===== config.mk =====
export PLATFORM = ihp-sg13g2
export DESIGN_NAME = delay
export DESIGN_NICKNAME = d
export VERILOG_FILES = /design/src/rtl/delay.sv
export SDC_FILE = /design/constraint.sdc
export NUM_CORES = 1
export LEC_CHECK = 0
export BUFFER_PORTS_ARGS = -buffer_cell sg13g2_buf_2
export CAP_MARGIN = 10
export CORE_UTILIZATION = 45
export CTS_BUF_LIST = sg13g2_buf_16
export CTS_CLUSTER_DIAMETER = 150
export DETAILED_ROUTE_END_ITERATION = 12
export GPL_TIMING_DRIVEN = 1
export HOLD_SLACK_MARGIN = 0.05
export PLACE_DENSITY_LB_ADDON = 0.12
export SYNTH_ARGS = -nofsm -noshare
export SYNTH_HDL_FRONTEND = slang
export SYNTH_SLANG_ARGS = --single-unit

===== constraint.sdc =====
create_clock -name clk -period 0.8 [get_ports clk]
set_input_delay 0.16 -clock clk [delete_from_list [all_inputs] [get_ports clk]]
set_output_delay 0.16 -clock clk [all_outputs]
set_load 0.01 [all_outputs]

===== src/rtl/delay.sv =====
// delay: fixed-latency data delay built as a circular buffer ("FIFO") or a flop chain ("REGISTERS")
module delay #(
   parameter string DELAY_TYPE   = "FIFO",
   parameter int    DATA_WIDTH   = 8,
   parameter int    DELAY_CYCLES = 4
) (
   input  logic                  clk,
   input  logic                  rst,
   input  logic [DATA_WIDTH-1:0] din,
   output logic [DATA_WIDTH-1:0] dout,
   output logic                  data_valid
);
   localparam int CW = $clog2(DELAY_CYCLES + 1);
   logic [CW-1:0]         cnt;
   logic [DATA_WIDTH-1:0] src;
   logic                  valid_next;
   // dout stays zero until the first post-reset sample arrives, hiding stale buffer contents
   assign valid_next = data_valid | (cnt == CW'(DELAY_CYCLES - 1));
   always_ff @(posedge clk) begin
      if (rst) begin
         cnt        <= '0;
         data_valid <= 1'b0;
         dout       <= '0;
      end else begin
         cnt        <= valid_next ? cnt : cnt + CW'(1);
         data_valid <= valid_next;
         dout       <= valid_next ? src : '0;
      end
   end
   if (DELAY_CYCLES < 1) begin : g_bad_len
      $error("delay: DELAY_CYCLES must be >= 1");
   end
   if (DELAY_TYPE != "FIFO" && DELAY_TYPE != "REGISTERS") begin : g_bad_type
      $error("delay: DELAY_TYPE must be FIFO or REGISTERS");
   end
   if (DELAY_CYCLES == 1) begin : g_direct
      assign src = din;
   end else if (DELAY_TYPE == "FIFO") begin : g_fifo
      localparam int N  = DELAY_CYCLES - 1;
      localparam int PW = N > 1 ? $clog2(N) : 1;
      logic [DATA_WIDTH-1:0] mem [N];
      logic [PW-1:0]         ptr;
      // read-before-write at one address gives exactly N buffered samples
      assign src = mem[ptr];
      always_ff @(posedge clk) ptr <= (rst || ptr == PW'(N - 1)) ? '0 : ptr + PW'(1);
      always_ff @(posedge clk) mem[ptr] <= din;
   end else begin : g_regs
      logic [DATA_WIDTH-1:0] stage [DELAY_CYCLES-1];
      assign src = stage[DELAY_CYCLES-2];
      always_ff @(posedge clk) begin
         if (rst) begin
            stage <= '{default: '0};
         end else begin
            stage[0] <= din;
            for (int i = 1; i < DELAY_CYCLES - 1; i++) stage[i] <= stage[i-1];
         end
      end
   end
endmodule


==> results.tsv, run 1 <==
stage	metric	value	unit
timing	share of the clock period used by the worst path	99.9	%
die	initial standard-cell utilization of the core	46.1	%
detailed_routing	ANT nets after route	0	
timing	number of failing setup endpoints in the final timing report	0	
synth	synth unique cells	21	
grt	number of antenna violations at the first check in global routing	0	
detailed_routing	per-cell via count in the routed design	4.93	
die	floorplan row count	21	
setup_path	launching element of the worst setup path	g_fifo.ptr[0]	
timing	pin slew with the least headroom to its limit	0.169	ns
synth	basic-gate share of the synthesized area counting and, or, nand and nor cells	10.4	%
timing	RSZ-0062 raised after global routing	true	
synth	Synth Warn #	1	
placed_design	Placed Instance Area	3420	um^2
synth	area fraction in compound gates after synthesis	1.66	%
die	die width	116	um
synth	post-synthesis mux area share	20.2	%
cts	TritonCTS clock tree	built	
timing	worst relative slew slack	93.2	%
grt	final global-route overflow total	0	
synth	Mapped Area	2950	um^2
setup_path	reg-to-reg critical path startpoint	g_fifo.ptr[0]	
finish	proportion of layout cells with a drive suffix above 1	31.2	%
cts	number of levels the H-tree was split into	3	
finish	Design Area, Final	4030	um^2
detailed_routing	Metal2 WL	2.70	mm
placed_design	estimated wirelength of the detail-placed design	3.21	mm
setup_path	stage delay of the slowest cell on the critical path	0.20	ns
setup_path	largest fanout of any net on the critical path	4	
die	# Taps	0	
status	outcome	complete, no violations	
cts	number of clock sinks seen by CTS	38	
die	Die Outline Area	13500	um^2
synth	Syn Inst Count	120	
setup_path	data required time at the worst endpoint	0.84	ns
synth	Seq/Total Area, Yosys	63.1	%
flow_run	number of max-cap violations	0	
min_path	HP Class	in -> reg	
grt	wire length of the first global-routing pass	7.07	mm
cts	clock network latency to the later pin of the worst-skew pair	0.16	ns
cts	clock-pin slew reported for the worst setup and hold paths after clock tree synthesis	0.02	ns
finish	most frequent standard cell in the layout excluding fill and tap cells	tiehi	
timing	Highest Clock Rate	1250	MHz
timing	Fin. Hold Viols	0	
die	Core Box Area	6400	um^2
detailed_routing	wire length per cell	22.3	um
timing	final setup skew	0.00202	ns
power	total power divided by cell area	1470	nW/um^2
placed_design	routability congestion estimate	0.455	
synth	dominant combinational cell family by area after synthesis	multiplexers	
synth	synthesized area per cell	24.6	um^2
synth	xor-xnor portion of the synthesized cell area	0	%
cts	Clock Path Buffers	2	
cts	clock root cell	buf_16	
setup_path	series of cell instances along the critical path	buf_4, nor2b_2, buf_2, mux2_1	
finish	Area Growth Syn to Fin	36.4	%
setup_path	data arrival at the endpoint of the critical path	0.84	ns
finish	number of antenna repair diodes	0	
detailed_routing	Via Count	982	
timing	worst hold margin	0.132	ns
grt	overall routing resource usage	4.99	%
detailed_routing	Metal3 routed WL	1.71	mm
setup_path	category of the worst setup path launch point	flop	
finish	most frequent cells in the layout	tiehi, dfrbpq_1, mux2_1	
setup_path	Worst Path Class, Setup	reg -> reg	
grt	via count of the first global-routing pass	1080	
timing	max-fanout violation count	0	
placed_design	count of placed standard cells including taps	184	
finish	fin cells	199	
min_path	hold path startpoint	rst	
power	maximum ir drop on the vdd rail	0.00660	V
detailed_routing	drt first-iter violations	49	
placed_design	number of buffer cells added on primary ports	18	
grt	pin count of the biggest net entering global routing	9	
cts	clock buffer count from CTS	9	
setup_path	cell at the slowest stage of the critical path	dfrbpq_2	
setup_path	endpoint class of the critical path	flop	
detailed_routing	number of detailed-routing iterations run before antenna repair	4	
timing	clock period minus final worst setup slack	0.799	ns
synth	flip-flop and latch count after synthesis	38	
die	I/O pin count	19	
finish	net count reported at finish	209	
detailed_routing	Routed Wire Length	4.44	mm
power	leakage power summed over all cells	0.184	uW
detailed_routing	remaining routing DRC violations	0	
cts	number of buffers inserted for hold repair after clock tree synthesis	0	
finish	core occupancy in the finished layout	62.9	%
detailed_routing	Metal4 WL post-DR	27	um
die	Die Y-Extent	116	um
timing	Slew Limit Fails	0	
## logic make-up after synthesis
group | Yosys count
flops | 38
simple gates | 35
mux | 32
buf+inv | 9
compound gates | 5
other cells | 1
## area by class of cell
cell class                 instances  area (um^2)
clock buffer                       9          408
tie                               38          276
clock inverter                     2         10.9
multi-input combinational         72          998
inverter                           3         16.3
timing repair buffer              37          450
sequential                        38         1870
fill                             302         2370
## synthesized netlist by cell type (all sizes together)
library cell | number | area [um^2]
a21o | 1 | 12.7
a21oi | 2 | 18.1
and2 | 1 | 9.07
buf | 6 | 116
dfrbpq | 38 | 1860
inv | 3 | 16.3
mux2 | 32 | 595
nand2 | 1 | 7.26
nand2b | 1 | 9.07
nand3 | 1 | 9.07
nand3b | 1 | 12.7
nor2 | 9 | 68.9
nor2b | 12 | 109
nor3 | 9 | 81.6
o21ai | 2 | 18.1
tiehi | 1 | 7.26
## worst max-delay path, delay by kind of cell (launching register included)
family                 cells  cell delay, ns
buffers and inverters      2            0.22
flip-flops                 1            0.20
multiplexers               1            0.16
AND/OR/NAND/NOR            1            0.10
## report_power, final
group	internal [uW]	switching (uW)
registers	2980	109
logic	372	209
clock network	1640	614
total	4990	933
## per-stage QoR
step | setup WS (ns) | setup TNS [ns] | power [uW]
after floorplan | 0.0338 | 0 | 3460
after global placement | 0.00897 | 0 | 3580
after detailed placement | -0.136 | -0.550 | 3610
after CTS | 0.000133 | 0 | 5900
after global routing | -0.0284 | -0.271 | 6120
final | 0.000820 | 0 | 5920
## sequential cells by signal (all words and copies together) (netlist names)
signal and flops:
data_valid 1, g_fifo.ptr 2, cnt 3, dout 8
g_fifo.mem 24
## what timing repair did
item / CTS / global route
endpoints found under the setup margin: 23 / 33
setup buffers: 0 / 4
pin swaps: 0 / 3
resized for setup: 13 / 15
## path summary, 6_finish.rpt
check,end,slack (ns),cells past startpoint
setup / recovery,g_fifo.mem[2][5],0.0008,4
hold / removal,g_fifo.ptr[0],0.13,2
setup reg to reg,g_fifo.mem[2][5],0.0008,4
hold reg to reg,cnt[2],0.28,2
## routing by layer
metal	vias up	GRT usage [%]	part of all wire, %
Metal2	417	13.8	61
Metal3	6	7.02	38
Metal1	559	-	-
Metal4	0	0	0.61
Metal5	-	0	0
Note: power is estimated with default switching activity, not from simulation.
==> inputs of run 2 (changes only) <==
==> constraint.sdc (replaced) <==
create_clock -name clk -period 0.8 [get_ports clk]
set_input_delay 0.08 -clock clk [delete_from_list [all_inputs] [get_ports clk]]
set_output_delay 0.08 -clock clk [all_outputs]
set_load 0.01 [all_outputs]
==> results.tsv, run 2 (synthesis gave the netlist of run 1 again) <==
stage	metric	value	unit	change
power	leakage power summed over all cells	0.182	uW	-0.64%
timing	number of failing setup endpoints in the final timing report	1		+1
grt	via count of the first global-routing pass	1080		unchanged
grt	wire length of the first global-routing pass	7.07	mm	unchanged
min_path	hold path startpoint	din[5]		
timing	pin slew with the least headroom to its limit	0.164	ns	-0.00575 ns
min_path	Worst Hold Endpoint	g_fifo.mem[1][5]		
finish	Largest Register	g_fifo.mem		
setup_path	cell at the slowest stage of the critical path	dfrbpq_2		
timing	Highest Clock Rate	1250	MHz	-0.27%
die	Core Box Area	6400	um^2	unchanged
timing	share of the clock period used by the worst path	100	%	+0.27 points
cts	number of clock sinks seen by CTS	38		unchanged
detailed_routing	per-cell via count in the routed design	4.94		+0.11%
status	violations in the final reports	setup timing		
detailed_routing	Routed Wire Length	4.44	mm	about the same
min_path	HP Class	in -> reg		
finish	biggest regs	g_fifo.mem: 24 flops, dout: 8 flops, cnt: 3 flops		
setup_path	data required time at the worst endpoint	0.84	ns	about the same
setup_path	stage delay of the slowest cell on the critical path	0.20	ns	about the same
die	die width	116	um	unchanged
status	outcome	finished, violations left		
timing	final setup skew	0.00184	ns	-0.000176 ns
die	Die Y-Extent	116	um	unchanged
timing	Fin. Hold Viols	0		unchanged
die	I/O pin count	19		unchanged
flow_run	number of max-cap violations	0		unchanged
placed_design	count of placed standard cells including taps	184		unchanged
finish	Design Area, Final	4040	um^2	+0.41%
timing	final worst setup slack	-0.00134	ns	-0.00216 ns
cts	number of levels the H-tree was split into	3		unchanged
detailed_routing	remaining routing DRC violations	0		unchanged
finish	Area Growth Syn to Fin	37.0	%	
finish	most frequent standard cell in the layout excluding fill and tap cells	tiehi		
timing	max-fanout violation count	0		unchanged
setup_path	data arrival at the endpoint of the critical path	0.84	ns	about the same
cts	Clock Path Buffers	2		unchanged
setup_path	Worst Path Class, Setup	reg -> reg		
cts	clock buffer count from CTS	9		unchanged
placed_design	estimated wirelength of the detail-placed design	3.21	mm	unchanged
cts	clock network latency to the later pin of the worst-skew pair	0.16	ns	about the same
finish	proportion of layout cells with a drive suffix above 1	31.0	%	-0.16 points
setup_path	total buffers and inverters traversed by the critical path	2		unchanged
detailed_routing	ANT nets after route	0		unchanged
placed_design	number of buffer cells added on primary ports	18		unchanged
finish	most frequent cells in the layout	tiehi, dfrbpq_1, mux2_1		
grt	overall routing resource usage	4.99	%	unchanged
timing	RSZ-0062 raised after global routing	true		
die	initial standard-cell utilization of the core	46.1	%	unchanged
detailed_routing	Via Count	988		+0.61%
min_path	depth of the worst hold-timing path	2		unchanged
die	# Taps	0		unchanged
detailed_routing	drt first-iter violations	42		-14%
setup_path	category of the worst setup path launch point	flop		
die	Die Outline Area	13500	um^2	unchanged
cts	clock root cell	buf_16		
cts	clock-pin slew reported for the worst setup and hold paths after clock tree synthesis	0.02	ns	about the same
setup_path	largest fanout of any net on the critical path	4		unchanged
setup_path	series of cell instances along the critical path	buf_4, nor2b_2, buf_2, mux2_1		
grt	pin count of the biggest net entering global routing	9		unchanged
timing	Slew Limit Fails	0		unchanged
grt	number of antenna violations at the first check in global routing	0		unchanged
placed_design	Placed Instance Area	3420	um^2	unchanged
finish	max FFs per register	24		unchanged
grt	final global-route overflow total	0		unchanged
timing	worst relative slew slack	93.5	%	+0.23 points
detailed_routing	number of detailed-routing iterations run before antenna repair	4		unchanged
setup_path	endpoint class of the critical path	flop		
power	maximum ir drop on the vdd rail	0.00658	V	-0.31%
finish	number of antenna repair diodes	0		unchanged
finish	net count reported at finish	210		+0.48%
power	total power divided by cell area	1460	nW/um^2	-0.35%
setup_path	cell type group with the largest total delay on the critical path	buffers and inverters		
finish	fin cells	200		+0.50%
setup_path	reg-to-reg critical path startpoint	g_fifo.ptr[0]		
cts	TritonCTS clock tree	built		
setup_path	reg2reg end	g_fifo.mem[2][5]		
detailed_routing	wire length per cell	22.2	um	-0.54%
die	floorplan row count	21		unchanged
timing	worst hold margin	0.131	ns	-0.000943 ns
timing	clock period minus final worst setup slack	0.801	ns	+0.00216 ns
setup_path	reg-to-reg setup timing slack	-0.001	ns	about the same
placed_design	routability congestion estimate	0.455		unchanged
setup_path	logic depth of the worst register-to-register path	4		unchanged
==> run 2: cell count changes in the layout (fill, tap and decap cells not counted) <==
cell	previous run	this run
dlygate4sd3_1	0	1
==> run 2: metal layers <==
layer | wire length [um] | track usage (%) | up-vias
Metal5 | 0 | 0 | -
Metal1 | - | - | 563
Metal4 | 18 | 0 | 0
Metal2 | 2700 | 13.8 | 421
Metal3 | 1720 | 7.02 | 4
==> run 2: cell type report <==
cell class,count,area [um^2]
clock buffer,9,408
clock inverter,2,10.9
fill,303,2360
inverter,3,16.3
multi-input combinational,72,998
sequential,38,1870
tie,38,276
timing repair buffer,38,466
==> run 2: what timing repair did <==
item	4_1_cts	5_1_grt
pin swaps	0	3
setup buffers	0	4
gates resized for setup	13	15
endpoints found under the hold margin	0	1
hold buffers	0	1
setup endpoints to repair	23	33
==> run 2: metrics by stage <==
stage	setup slack [ns]	total power [uW]	util (%)	TNS [ns]
after floorplan	0.0338	3460	-	0
after global placement	0.00897	3580	53.3	0
after detailed placement	-0.136	3610	53.5	-0.550
after CTS	0.000133	5900	61.0	0
after global routing	-0.0284	6120	63.2	-0.271
final	-0.00134	5920	63.2	-0.00134
==> run 2: how the worst max path moves through the flow <==
stage,start,endpoint,slack [ns],cells past startpoint
finish,g_fifo.ptr[0],g_fifo.mem[2][5],-0.001,4
global route,g_fifo.ptr[0],g_fifo.mem[2][4],-0.03,4
CTS,g_fifo.ptr[0],g_fifo.mem[1][4],0.0001,3
detailed placement,g_fifo.ptr[1],dout[5],-0.14,5
global placement,g_fifo.ptr[0],g_fifo.mem[0][6],0.009,4
floorplan,g_fifo.ptr[0],g_fifo.mem[0][0],0.03,3
==> run 2: power breakdown <==
part           internal [uW]  switching, uW
logic                    374            209
clock network           1640            616
registers               2980            108
==> inputs of run 3 (changes only) <==
--- a/config.mk
+++ b/config.mk
@@ -7,7 +7,8 @@
 export LEC_CHECK = 0
 export BUFFER_PORTS_ARGS = -buffer_cell sg13g2_buf_2
 export CAP_MARGIN = 10
-export CORE_UTILIZATION = 45
+export CORE_MARGIN = 20
+export CORE_UTILIZATION = 50
 export CTS_BUF_LIST = sg13g2_buf_16
 export CTS_CLUSTER_DIAMETER = 150
 export DETAILED_ROUTE_END_ITERATION = 12
==> results.tsv, run 3 (synthesis gave the netlist of run 1 again) <==
stage	metric	value	unit	change
cts	number of buffers inserted for hold repair after clock tree synthesis	0		unchanged
detailed_routing	wire length per cell	21.2	um	-4.5%
setup_path	reg2reg end	g_fifo.mem[0][3]		
finish	filler cell count in the final layout	230		-24%
setup_path	endpoint class of the critical path	flop		
placed_design	estimated wirelength of the detail-placed design	3.14	mm	-2.1%
detailed_routing	Metal2 WL	2.59	mm	-4.1%
power	total power divided by cell area	1480	nW/um^2	+1.1%
timing	Fin. Hold Viols	0		unchanged
cts	number of clock sinks seen by CTS	38		unchanged
power	leakage power summed over all cells	0.131	uW	-28%
finish	number of antenna repair diodes	0		unchanged
cts	clock-pin slew reported for the worst setup and hold paths after clock tree synthesis	0.02	ns	about the same
detailed_routing	per-cell via count in the routed design	4.82		-2.3%
detailed_routing	remaining routing DRC violations	0		unchanged
cts	clock buffer count from CTS	9		unchanged
placed_design	worst slack after detailed placement	-0.0817	ns	+0.0538 ns
finish	footprint of the flip-flops and latches	1870	um^2	about the same
finish	max FFs per register	24		unchanged
finish	Design Area, Final	3950	um^2	-2.2%
die	Core Box Area	5480	um^2	-14%
detailed_routing	Metal3 routed WL	1.60	mm	-7.0%
finish	Area Growth Syn to Fin	33.9	%	
die	I/O pin count	19		unchanged
detailed_routing	number of detailed-routing iterations run before antenna repair	4		unchanged
setup_path	reg-to-reg setup timing slack	0.02	ns	+0.02 ns
grt	wire length of the first global-routing pass	6.77	mm	-4.3%
placed_design	number of buffer cells added on primary ports	18		unchanged
setup_path	data required time at the worst endpoint	0.84	ns	about the same
min_path	hold path startpoint	rst		
setup_path	data arrival at the endpoint of the critical path	0.81	ns	-0.03 ns
timing	worst relative slew slack	93.5	%	about the same
timing	RSZ-0062 raised after global routing	true		
die	initial standard-cell utilization of the core	53.9	%	+7.7 points
finish	net count reported at finish	209		-0.48%
setup_path	largest fanout of any net on the critical path	5		+1
status	outcome	complete, no violations		
grt	via count of the first global-routing pass	1093		+1.2%
timing	Highest Clock Rate	1290	MHz	+3.2%
setup_path	reg-to-reg critical path startpoint	g_fifo.ptr[0]		
cts	Clock Path Buffers	2		unchanged
power	maximum ir drop on the vdd rail	0.0101	V	+54%
placed_design	Placed Instance Area	3390	um^2	-0.85%
finish	area of the multi-input gates	973	um^2	-2.5%
die	Die Y-Extent	117	um	+0.72%
min_path	depth of the worst hold-timing path	2		unchanged
detailed_routing	Metal4 WL post-DR	27	um	+50%
cts	clock network latency to the later pin of the worst-skew pair	0.16	ns	about the same
grt	final global-route overflow total	0		unchanged
grt	number of antenna violations at the first check in global routing	0		unchanged
finish	most frequent standard cell in the layout excluding fill and tap cells	tiehi		
detailed_routing	drt first-iter violations	58		+38%
die	# Taps	0		unchanged
setup_path	Worst Path Class, Setup	reg -> reg		
cts	number of levels the H-tree was split into	3		unchanged
min_path	HP Class	in -> reg		
grt	overall routing resource usage	4.70	%	-0.29 points
timing	number of failing setup endpoints in the final timing report	0		-1
die	Die Outline Area	13700	um^2	+1.5%
timing	clock period minus final worst setup slack	0.777	ns	-0.0245 ns
cts	TritonCTS clock tree	built		
setup_path	logic depth of the worst register-to-register path	4		unchanged
flow_run	number of max-cap violations	0		unchanged
detailed_routing	ANT nets after route	0		unchanged
timing	pin slew with the least headroom to its limit	0.164	ns	+0.000418 ns
die	floorplan row count	19		-9.5%
timing	final setup skew	0.00157	ns	-0.000277 ns
timing	max-fanout violation count	0		unchanged
setup_path	category of the worst setup path launch point	flop		
finish	most frequent cells in the layout	tiehi, dfrbpq_1, mux2_1		
die	die width	117	um	+0.72%
detailed_routing	Routed Wire Length	4.22	mm	-5.0%
timing	final worst setup slack	0.0232	ns	+0.0245 ns
timing	share of the clock period used by the worst path	97.1	%	-3.1 points
timing	Slew Limit Fails	0		unchanged
finish	proportion of layout cells with a drive suffix above 1	27.6	%	-3.4 points
finish	Largest Register	g_fifo.mem		
cts	clock root cell	buf_16		
finish	biggest regs	g_fifo.mem: 24 flops, dout: 8 flops, cnt: 3 flops		
placed_design	routability congestion estimate	0.474		+4.2%
detailed_routing	Via Count	960		-2.8%
grt	pin count of the biggest net entering global routing	9		unchanged
min_path	Worst Hold Endpoint	g_fifo.ptr[0]		
run 3: cell count changes in the layout (fill, tap and decap cells not counted), sizes merged:
cell	change
dlygate4sd3	-1
run 3: layer usage:
layer / part of all wire [%] / GRT usage (%)
Metal3: 38 / 6.55
Metal5: 0 / 0
Metal4: 0.64 / 0
Metal2: 62 / 13.1
run 3: layout make-up:
type / count / share of cell area [%]
Sequential cell: 38 / 47.2
Multi-Input combinational cell: 72 / 24.6
Clock buffer: 9 / 10.3
Timing Repair Buffer: 37 / 10.2
Tie cell: 38 / 6.98
Inverter: 3 / 0.413
Clock inverter: 2 / 0.275
run 3: report_power, final:
group	internal, uW	switching (uW)	total (uW)
combinational	353	189	542
sequential	2980	107	3080
clock	1640	591	2230
run 3: how the worst max path moves through the flow:
stage / cells after the start / from / to / slack, ns
final: 4 / g_fifo.ptr[0] / g_fifo.mem[0][3] / 0.02
after global routing: 4 / cnt[2] / dout[7] / -0.01
after CTS: 4 / cnt[2] / dout[6] / -0.001
after detailed placement: 3 / g_fifo.ptr[1] / g_fifo.mem[2][1] / -0.08
after global placement: 3 / g_fifo.ptr[1] / g_fifo.mem[2][1] / -0.06
after floorplan: 3 / g_fifo.ptr[0] / g_fifo.mem[0][0] / 0.03
run 3: timing repair:
| item | in CTS | in global routing |
|---|---|---|
| resized for setup | 4 | 17 |
| setup endpoints to repair | 23 | 30 |
| gates cloned | 0 | 0 |
| setup buffers | 1 | 3 |
| pin swaps | 1 | 1 |
run 3: stage by stage:
stage / TNS (ns) / instances / power (uW) / utilization [%] / hold slack, ns
after floorplan: 0 / 157 / 3460 / - / 0.135
after global placement: -0.243 / 184 / 3570 / 61.9 / 0.229
after detailed placement: -0.556 / 184 / 3580 / 61.9 / 0.231
after CTS: -0.00131 / 196 / 5850 / 69.8 / 0.0628
after global routing: -0.0732 / 199 / 6050 / 72.1 / 0.0644
final: 0 / 199 / 5850 / 72.1 / 0.0678
run 3: worst max-delay path: stages (launching register included):
cell and delay, ns:
dfrbpq_2 0.21, buf_8 0.09, nor2_2 0.10, buf_8 0.10
mux2_1 0.16
